--- config.mk ---
export PLATFORM = asap7
export DESIGN_NAME = mem_text_streamer_flat
export DESIGN_NICKNAME = d
export VERILOG_FILES = /design/src/rtl/mem_text_streamer_if.sv /design/src/rtl/mem_text_streamer.sv /design/src/flat_wrapper.sv
export SDC_FILE = /design/constraint.sdc
export NUM_CORES = 1
export LEC_CHECK = 0
export BUFFER_PORTS_ARGS = -buffer_cell BUFx3_ASAP7_75t_R
export CORE_MARGIN = 1
export CORE_UTILIZATION = 50
export CORNER = TC
export CTS_CLUSTER_DIAMETER = 30
export DETAILED_ROUTE_END_ITERATION = 6
export HOLD_SLACK_MARGIN = 5.0
export PLACE_DENSITY = 0.87
export SLEW_MARGIN = 20
export SYNTH_ARGS = -nofsm -noshare
export SYNTH_HDL_FRONTEND = slang
export SYNTH_SLANG_ARGS = --single-unit
--- constraint.sdc ---
# times in ps, capacitances in fF
create_clock -name clk -period 450 [get_ports clk]
set_input_delay 22.5 -clock clk [delete_from_list [all_inputs] [get_ports clk]]
set_output_delay 22.5 -clock clk [all_outputs]
set_load 0.5 [all_outputs]
--- src/rtl/mem_text_streamer_if.sv ---
// rtl/mem_text_streamer_if.sv - memory scan port and byte stream bundle for mem_text_streamer
interface mem_text_streamer_if;
  logic [31:0] scan_addr;
  logic [31:0] scan_data;
  logic [7:0]  byte_out;
  logic        byte_valid;
  logic        byte_ready;

  modport master (
    output scan_addr,
    output byte_out,
    output byte_valid,
    input  scan_data,
    input  byte_ready
  );

  modport slave (
    input  scan_addr,
    input  byte_out,
    input  byte_valid,
    output scan_data,
    output byte_ready
  );
endinterface

--- src/rtl/mem_text_streamer.sv ---
// rtl/mem_text_streamer.sv - walks a word region of data memory and streams its bytes little-endian
module mem_text_streamer #(
  parameter int unsigned BASE_WORD   = 0,
  parameter int unsigned NUM_WORDS   = 128,
  parameter bit          STOP_ON_NUL = 1'b1
) (
  input  logic                  clk,
  input  logic                  rst,
  input  logic                  start,
  mem_text_streamer_if.master   bus,
  output logic                  busy,
  output logic                  done,
  output logic [15:0]           bytes_sent
);

  localparam int IDXW = (NUM_WORDS > 1) ? $clog2(NUM_WORDS) : 1;
  localparam logic [IDXW-1:0] LAST_IDX = IDXW'(NUM_WORDS - 1);

  typedef enum logic [1:0] {
    S_IDLE,
    S_FETCH,
    S_SEND,
    S_DONE
  } state_t;

  state_t          state;
  logic [IDXW-1:0] idx;
  logic [IDXW-1:0] idx_inc;
  logic [1:0]      sel;
  logic [1:0]      next_sel;
  logic [31:0]     word_buf;
  logic [7:0]      next_byte;
  logic            transfer;
  logic [15:0]     sent_inc;

  assign idx_inc   = idx + IDXW'(1);
  assign next_sel  = sel + 2'd1;
  assign next_byte = word_buf[{next_sel, 3'b000} +: 8];
  assign transfer  = bus.byte_valid & bus.byte_ready;
  assign sent_inc  = (bytes_sent == 16'hFFFF) ? bytes_sent : bytes_sent + 16'd1;

  function automatic logic is_nul(input logic [7:0] b);
    return STOP_ON_NUL && (b == 8'h00);
  endfunction

  // byte_out/byte_valid are loaded one step ahead so SEND never looks at byte_ready combinationally
  always_ff @(posedge clk) begin
    if (rst) begin
      state          <= S_IDLE;
      idx            <= '0;
      sel            <= '0;
      word_buf       <= '0;
      bytes_sent     <= '0;
      busy           <= 1'b0;
      done           <= 1'b0;
      bus.byte_out   <= '0;
      bus.byte_valid <= 1'b0;
      bus.scan_addr  <= 32'(BASE_WORD);
    end else begin
      done <= 1'b0;
      case (state)
        S_IDLE: begin
          if (start) begin
            idx           <= '0;
            sel           <= '0;
            bytes_sent    <= '0;
            bus.scan_addr <= 32'(BASE_WORD);
            busy          <= 1'b1;
            state         <= S_FETCH;
          end
        end
        S_FETCH: begin
          word_buf       <= bus.scan_data;
          sel            <= '0;
          bus.byte_out   <= bus.scan_data[7:0];
          bus.byte_valid <= !is_nul(bus.scan_data[7:0]);
          state          <= S_SEND;
        end
        S_SEND: begin
          if (is_nul(bus.byte_out)) begin
            bus.byte_valid <= 1'b0;
            done           <= 1'b1;
            state          <= S_DONE;
          end else if (transfer) begin
            bytes_sent <= sent_inc;
            if (sel != 2'd3) begin
              sel            <= next_sel;
              bus.byte_out   <= next_byte;
              bus.byte_valid <= !is_nul(next_byte);
            end else begin
              bus.byte_valid <= 1'b0;
              if (idx != LAST_IDX) begin
                idx           <= idx_inc;
                bus.scan_addr <= 32'(BASE_WORD) + 32'(idx_inc);
                state         <= S_FETCH;
              end else begin
                done  <= 1'b1;
                state <= S_DONE;
              end
            end
          end
        end
        S_DONE: begin
          busy  <= 1'b0;
          state <= S_IDLE;
        end
        default: state <= S_IDLE;
      endcase
    end
  end

endmodule

--- src/flat_wrapper.sv ---
// flat-port wrapper written by rule: the top's interface ports become plain ports
module mem_text_streamer_flat 
#(
  parameter int unsigned BASE_WORD   = 0,
  parameter int unsigned NUM_WORDS   = 128,
  parameter bit          STOP_ON_NUL = 1'b1
)
  (clk, rst, start, busy, done, bytes_sent, bus_scan_addr, bus_byte_out, bus_byte_valid, bus_scan_data, bus_byte_ready);
  mem_text_streamer_if bus_i ();
  input  logic clk;
  input  logic rst;
  input  logic start;
  output logic busy;
  output logic done;
  output logic [15:0] bytes_sent;
  output wire logic [$bits(bus_i.scan_addr)-1:0] bus_scan_addr;
  output wire logic [$bits(bus_i.byte_out)-1:0] bus_byte_out;
  output wire logic [$bits(bus_i.byte_valid)-1:0] bus_byte_valid;
  input wire logic [$bits(bus_i.scan_data)-1:0] bus_scan_data;
  input wire logic [$bits(bus_i.byte_ready)-1:0] bus_byte_ready;
  assign bus_scan_addr = bus_i.scan_addr;
  assign bus_byte_out = bus_i.byte_out;
  assign bus_byte_valid = bus_i.byte_valid;
  assign bus_i.scan_data = bus_scan_data;
  assign bus_i.byte_ready = bus_byte_ready;
  mem_text_streamer #(.BASE_WORD(BASE_WORD), .NUM_WORDS(NUM_WORDS), .STOP_ON_NUL(STOP_ON_NUL)) u_core (.clk(clk), .rst(rst), .start(start), .bus(bus_i), .busy(busy), .done(done), .bytes_sent(bytes_sent));
endmodule
==> results of run 1 <==
## how the worst max path moves through the flow
stage | from | slack [ps] | end | cells after the start
final | u_core.bytes_sent[0] | 91 | u_core.bytes_sent[10] | 5
after global routing | u_core.bytes_sent[0] | 84 | u_core.bytes_sent[10] | 5
after CTS | u_core.bytes_sent[0] | 95 | u_core.bytes_sent[10] | 5
after detailed placement | u_core.bytes_sent[0] | 97 | u_core.bytes_sent[10] | 5
after global placement | u_core.bytes_sent[0] | 99 | u_core.bytes_sent[10] | 5
after floorplan | u_core.bytes_sent[0] | 132 | u_core.bytes_sent[10] | 6
## kinds of logic after synthesis
family / Yosys count / share of synthesized area (%)
flip-flops: 70 / 35.61
other: 1 / 0.07632
AND/OR/NAND/NOR: 146 / 23.76
AO/OA/AOI/OAI: 136 / 28.49
buffers and inverters: 119 / 12.06
## cells in the mapped netlist
cell type  count  share of area, %
DFFHQNx1      70                36
INVx1         63               4.8
OA211x2       59                12
BUFx2         55               7.0
NAND2x1       44               6.7
AO21x1        35               5.3
AND3x1        20               3.1
NOR2x1        14               2.1
OA21x2        14               2.5
OR3x1         13               2.0
OR4x1         13               2.3
AND4x1        12               2.1
AND2x2        10               1.5
AO31x2         7               2.8
OR2x2          6              0.92
OR5x1          6               1.2
AO221x1        5               1.3
AND5x1         4              0.81
AOI211x1       4               1.2
OA31x2         3               1.1
AO32x1         2              0.41
AO33x2         2              0.51
OR4x2          2              0.41
AND2x4         1              0.25
AO22x1         1              0.23
AOI21x1        1              0.20
AOI221x1       1              0.36
BUFx6f         1              0.25
NOR3x1         1              0.28
OA22x2         1              0.25
OAI21x1        1              0.20
TIELOx1        1             0.076
## final cells by class
type / instances / area share, %
clock inverter: 4 / 0.5394
inverter: 63 / 3.921
multi-input combinational: 282 / 42.61
tie: 25 / 1.556
timing repair buffer: 142 / 16.37
tap: 78 / 3.237
sequential: 70 / 29.05
clock buffer: 12 / 2.718
## what timing repair did
action | 4_1_cts | 5_1_grt
setup buffers | 0 | 0
endpoints found under the hold margin | 39 | 4
hold buffers | 63 | 4
## critical path, stage by stage, from the launching register on
cell and delay [ps]:
DFFHQNx1 70, OR4x2 61, OR4x2 57, OR5x1 82, OA211x2 57, AOI211x1 15
## routing by layer
metal / track usage [%] / vias up
M4: 3.174 / 67
M3: 17.97 / 404
M6: 0 / 0
M7: 0 / -
M2: 20.81 / 2420
M5: 3.303 / 0
M1: - / 1867
## where the power goes
| part | internal [mW] | switching [mW] | leakage [nW] | total (mW) |
|---|---|---|---|---|
| logic | 0.0812 | 0.0776 | 45.6 | 0.159 |
| registers | 0.216 | 0.0141 | 15.6 | 0.230 |
| clock network | 0.0891 | 0.0746 | 3.10 | 0.164 |
| total | 0.386 | 0.166 | 64.3 | 0.552 |
## through the flow
step / area, um2 / total power, mW / std cells / util (%) / worst slack [ps]
global route: 70.28 / 0.5666 / 676 / 62.74 / 83.54
finish: 70.28 / 0.5522 / 676 / 62.74 / 90.71
floorplan: 58.36 / 0.3626 / 496 / - / 131.6
global placement: 63.10 / 0.3824 / 593 / 56.33 / 98.92
CTS: 69.98 / 0.5494 / 672 / 62.48 / 95.17
detailed placement: 63.10 / 0.3840 / 593 / 56.33 / 97.06
## state kept, by name (all words and copies together) (netlist names), 2 cells and up
register              count
u_core.bus.byte_out       8
u_core.bytes_sent        16
u_core.word_buf          32
u_core.state              2
u_core.sel                2
u_core.bus.scan_addr      7
## cells in the final DEF, fill, tap and decap left out, types with 2 or more instances in the layout
| cell type | netlist | final |
|---|---|---|
| AO21x1 | 35 | 35 |
| INVx5 | 0 | 3 |
| AOI211x1 | 4 | 4 |
| NAND2x1 | 44 | 44 |
| AND3x1 | 20 | 20 |
| BUFx24 | 0 | 2 |
| AND4x1 | 12 | 12 |
| AO33x2 | 2 | 2 |
| NOR2x1 | 14 | 14 |
| BUFx3 | 0 | 74 |
| OR5x1 | 6 | 6 |
| DFFHQNx1 | 70 | 70 |
| BUFx4 | 0 | 9 |
| AND5x1 | 4 | 4 |
| BUFx2 | 55 | 67 |
| INVx1 | 63 | 63 |
| AO31x2 | 7 | 7 |
| OA211x2 | 59 | 59 |
| OR4x1 | 13 | 13 |
| OR2x2 | 6 | 6 |
| AO221x1 | 5 | 5 |
| OR4x2 | 2 | 2 |
| AND2x2 | 10 | 10 |
| OA31x2 | 3 | 3 |
| OA21x2 | 14 | 14 |
| TIELOx1 | 1 | 25 |
| OR3x1 | 13 | 13 |
| AO32x1 | 2 | 2 |
==> flow_summary.yaml, run 1 <==
timing:
  setup_viol: 0
  max_freq_mhz: 2783
  clock_skew_ps: 3.978
  tightest_slew_ps: 149.6
  relSlewSlack_pct: 53.25
  tns_ps: 0
  timing.hold.ws_ps: 10.99
  fin_crit_sh_pct: 79.84
  period_minus_slack_ps: 359.3
  rsz0062_at_grt: "no"
  slew_violations: 0
  hold_viol: 0
layout:
  antenna_cells: 0
  area_growth_pct: 22.62
  nets: 629
  layout-drive-gt1-share_pct: 43.98
  seq_area_um2: 20.41
  fillers: 558
  multi_input_area_um2: 29.95
critical_path:
  worstPathRequired_ps: 501
  crit_type: "reg -> reg"
  worstPathArrival_ps: 410
  reg2reg_to: "u_core.bytes_sent[10]"
  worstSetupStartpointType: "flip-flop"
  reg2reg_depth: 5
  worstSetupEndpointType: "flip-flop"
  reg2reg_slack_ps: 91
  cp_max_fo: 9
  regToRegStartpoint: "u_core.bytes_sent[0]"
routing:
  viasPerCell: 7.038
  drtPass1Iterations: 5
  drt-initial-drc-count: 152
  route.m3.wl_um: 596
  m2_length_um: 441
  vias: 4758
  drc: 0
  highest_layer: "M5"
  routed_wl_um: 1241
  wire_per_inst_um: 1.836
  wl_m4_um: 150
  postRouteAntennaNets: 0
yosys:
  syn_inst: 472
  synth_area_um2: 57.31
  syn_avg_cell_area_um2: 0.1214
  synth_seq_cells: 70
  yosysWarnings: 1
  synth_cell_types: 32
  synth-seq-area-share_pct: 35.61
cts:
  htree_num_levels: 3
  cts_num_sinks: 70
  clock_path_buffers: 2
  cts_inserted_buffers: 9
  clk-insertion-delay-late_ps: 65
  cts_tree: "done"
  cts_resized: 0
  clk_pin_slew_ps: 25
  clockRootBuffer: "BUFx4"
power_and_ir_drop:
  static-leakage-power_nw: 64.25
  p_per_area_nw_per_um2: 7858
  vdd_drop_max_v: 0.002989
placed_design:
  port_buffers: 69
  dp.final_hpwl_um: 843.9
  place.gp.congestion: 0.5522
hold_path:
  holdPathStages: 4
  hp-class: "in -> reg"
  hold_end: "u_core.sel[0]"
  holdCritStartpoint: "start"
global_routing:
  grt_pass1_wl_um: 1981
  grt_max_degree: 58
  grt.overflow.total: 0
  grt_pass1_vias: 4300
  grt_usage_pct: 9.228
die:
  dieArea_um2: 161.4
  die_h_um: 12.71
  initial_core_util_pct: 51.16
  io_pins: 95
  rows: 39
  core_um2: 112.0
  die_x_um: 12.71
flow_run:
  timing.max_cap.violations: 0
run_status:
  outcome: "completed"
Note: power is estimated with default switching activity, not from simulation.
==> run 2, diff against run 1 <==
--- a/config.mk
+++ b/config.mk
@@ -5,6 +5,7 @@
 export SDC_FILE = /design/constraint.sdc
 export NUM_CORES = 1
 export LEC_CHECK = 0
+export ABC_AREA = 1
 export BUFFER_PORTS_ARGS = -buffer_cell BUFx3_ASAP7_75t_R
 export CORE_MARGIN = 1
 export CORE_UTILIZATION = 50
@@ -12,7 +13,7 @@
 export CTS_CLUSTER_DIAMETER = 30
 export DETAILED_ROUTE_END_ITERATION = 6
 export HOLD_SLACK_MARGIN = 5.0
-export PLACE_DENSITY = 0.87
+export PLACE_DENSITY = 0.89
 export SLEW_MARGIN = 20
 export SYNTH_ARGS = -nofsm -noshare
 export SYNTH_HDL_FRONTEND = slang
==> constraint.sdc (replaced) <==
# times in ps, capacitances in fF
create_clock -name clk -period 312 [get_ports clk]
set_input_delay 15.6 -clock clk [delete_from_list [all_inputs] [get_ports clk]]
set_output_delay 15.6 -clock clk [all_outputs]
set_load 0.5 [all_outputs]
==> flow_summary.yaml, run 2 <==
layout:
  fillers: 592
  seq_area_um2: 20.41
  fin_util_pct: 62.81
  final_cell_mix: "BUFx3, BUFx2, DFFHQNx1"
  final_common_cell: "BUFx3"
  design_area_um2: 81.15
  largest_register_ffs: 32
  multi_input_area_um2: 37.24
  area_growth_pct: 24.41
  nets: 737
  max_flop_register: "u_core.word_buf"
  top_regs: "u_core.word_buf: 32 flops, u_core.bytes_sent: 16 flops, u_core.bus.byte_out: 8 flops"
  layout-drive-gt1-share_pct: 42.35
  antenna_cells: 0
routing:
  vias: 4976
  viasPerCell: 6.299
  drt-initial-drc-count: 59
  drc: 0
  postRouteAntennaNets: 0
  routed_wl_um: 1339
  wire_per_inst_um: 1.695
  drtPass1Iterations: 3
cts:
  htree_num_levels: 3
  cts_inserted_buffers: 9
  cts_tree: "done"
  clockRootBuffer: "BUFx4"
  clock_path_buffers: 2
  cts_num_sinks: 70
  clk_pin_slew_ps: 24
  clk-insertion-delay-late_ps: 65
placed_design:
  port_buffers: 69
  placed_area_um2: 72.30
  dp.final_hpwl_um: 927.4
  place.gp.congestion: 0.5565
timing:
  period_minus_slack_ps: 304.7
  clock_skew_ps: 3.859
  fin_crit_sh_pct: 97.65
  timing.hold.ws_ps: 8.215
  rsz0062_at_grt: "no"
  setup_viol: 0
  tns_ps: 0
  slew_violations: 0
  hold_viol: 0
  max_freq_mhz: 3282
  relSlewSlack_pct: 60.62
  tightest_slew_ps: 126.0
yosys:
  synth_comb_area_leader: "simple AND/OR/NAND/NOR gates"
  synth_cell_types: 29
  syn_avg_cell_area_um2: 0.1188
  synth_area_um2: 65.23
  synth_fa_ha_area_share_pct: 0
  synth_area_leaders: "DFFHQNx1, AOI21x1, NOR2x1"
  syn_inst: 549
  synth_compound_area_share_pct: 27.69
  synth_ff_type: "DFFHQNx1"
  yosysWarnings: 1
  synth_top_area_share_pct: 31.29
  synth_most_common_cell: "DFFHQNx1"
  yosys.area_share.simple_pct: 28.41
  yosysTopAreaCell: "DFFHQNx1"
  ys_top_cells_by_count: "DFFHQNx1, INVx1, NOR2x1"
  synth-seq-area-share_pct: 31.29
  synthArstFlopShare_pct: 0
  synth_seq_cells: 70
  synth_xor_xnor_area_share_pct: 0.9835
die:
  dieArea_um2: 180.1
  die_h_um: 13.42
  initial_core_util_pct: 50.49
  io_pins: 95
  die_x_um: 13.42
  rows: 42
  core_um2: 129.2
critical_path:
  crit_type: "reg -> reg"
  reg2reg_depth: 8
  worstPathRequired_ps: 361
  reg2reg_slack_ps: 7
  worstSetupStartpointType: "flip-flop"
  cp_max_fo: 20
  worstSetupEndpointType: "flip-flop"
  worstPathArrival_ps: 354
global_routing:
  grt_pass1_wl_um: 2229
  grt_pass1_vias: 4871
  grt.overflow.total: 0
  grt_usage_pct: 9.541
  grt_max_degree: 48
power_and_ir_drop:
  power.total_mw: 1.251
  p_per_area_nw_per_um2: 15410
  vdd_drop_max_v: 0.005860
  static-leakage-power_nw: 75.48
hold_path:
  holdPathStages: 5
  hp-class: "in -> reg"
run_status:
  outcome: "completed"
flow_run:
  timing.max_cap.violations: 0
==> run 2: changes by cell type after synthesis, sizes merged, moves of 10 or more <==
cell	change
OA211	-44
OA21	+32
OR3	-10
INV	+14
AO21	-13
AND4	-10
NOR2	+57
NAND3	+11
NAND2	+28
OR4	-15
OAI21	+22
AOI21	+47
==> run 2: timing repair <==
action                                  4_1_cts  5_1_grt
hold buffers                                 80        2
endpoints found under the setup margin        0        3
setup buffers                                 0        1
resized for setup                             0        0
hold endpoints to repair                     43        2
==> run 2: worst max-delay path: stages (launching register included) <==
cell and delay [ps]:
DFFHQNx1 70, NOR2x1 23, BUFx3 42, AND3x1 47, INVx1 16, OAI21x1 16
BUFx6f 30, NAND2x2 15, AOI21x1 13
==> run 2: stage by stage <==
stage | setup slack (ps) | std cells
4_1_cts | 11.63 | 787
3_3_place_gp | 19.83 | 691
2_1_floorplan | 33.23 | 573
6_report | 7.336 | 790
5_1_grt | 0.2658 | 790
3_5_place_dp | 12.53 | 691
==> run 2: where the power goes <==
| group | internal (mW) | switching, mW |
|---|---|---|
| clock | 0.171 | 0.107 |
| sequential | 0.376 | 0.0432 |
| combinational | 0.235 | 0.318 |
==> run 2: layout make-up <==
cell class	count	area share, %
multi-input combinational	350	45.89
sequential	70	25.15
timing repair buffer	168	16.78
inverter	77	4.384
clock buffer	14	3.144
tap	84	3.018
tie	25	1.347
clock inverter	2	0.2875
==> run 2: logic make-up (layout without fill, tap and decap cells) <==
group / Yosys count / after routing
flip-flops: 70 / 70
XOR/XNOR: 4 / 4
other: 1 / 25
AO/OA/AOI/OAI: 163 / 163
AND/OR/NAND/NOR: 183 / 183
buffers and inverters: 128 / 261
==> run 2: final timing paths <==
path / end / from
setup / recovery: u_core.bytes_sent[9] / u_core.state[1]
hold / removal: u_core.bus.byte_out[1] / bus_scan_data[1]
setup reg to reg: u_core.bytes_sent[9] / u_core.state[1]
hold reg to reg: u_core.word_buf[7] / u_core.word_buf[7]
==> run 2: layer usage <==
metal | share of wire, % | GRT usage, % | routed length (um) | up-vias
M7 | 0 | 0 | 0 | -
M6 | 0 | 0 | 0 | 0
M5 | 3.5 | 2.807 | 47 | 0
M4 | 8.5 | 3.062 | 114 | 60
M3 | 55 | 21.59 | 736 | 274
M2 | 33 | 18.57 | 440 | 2628
M1 | - | - | - | 2014
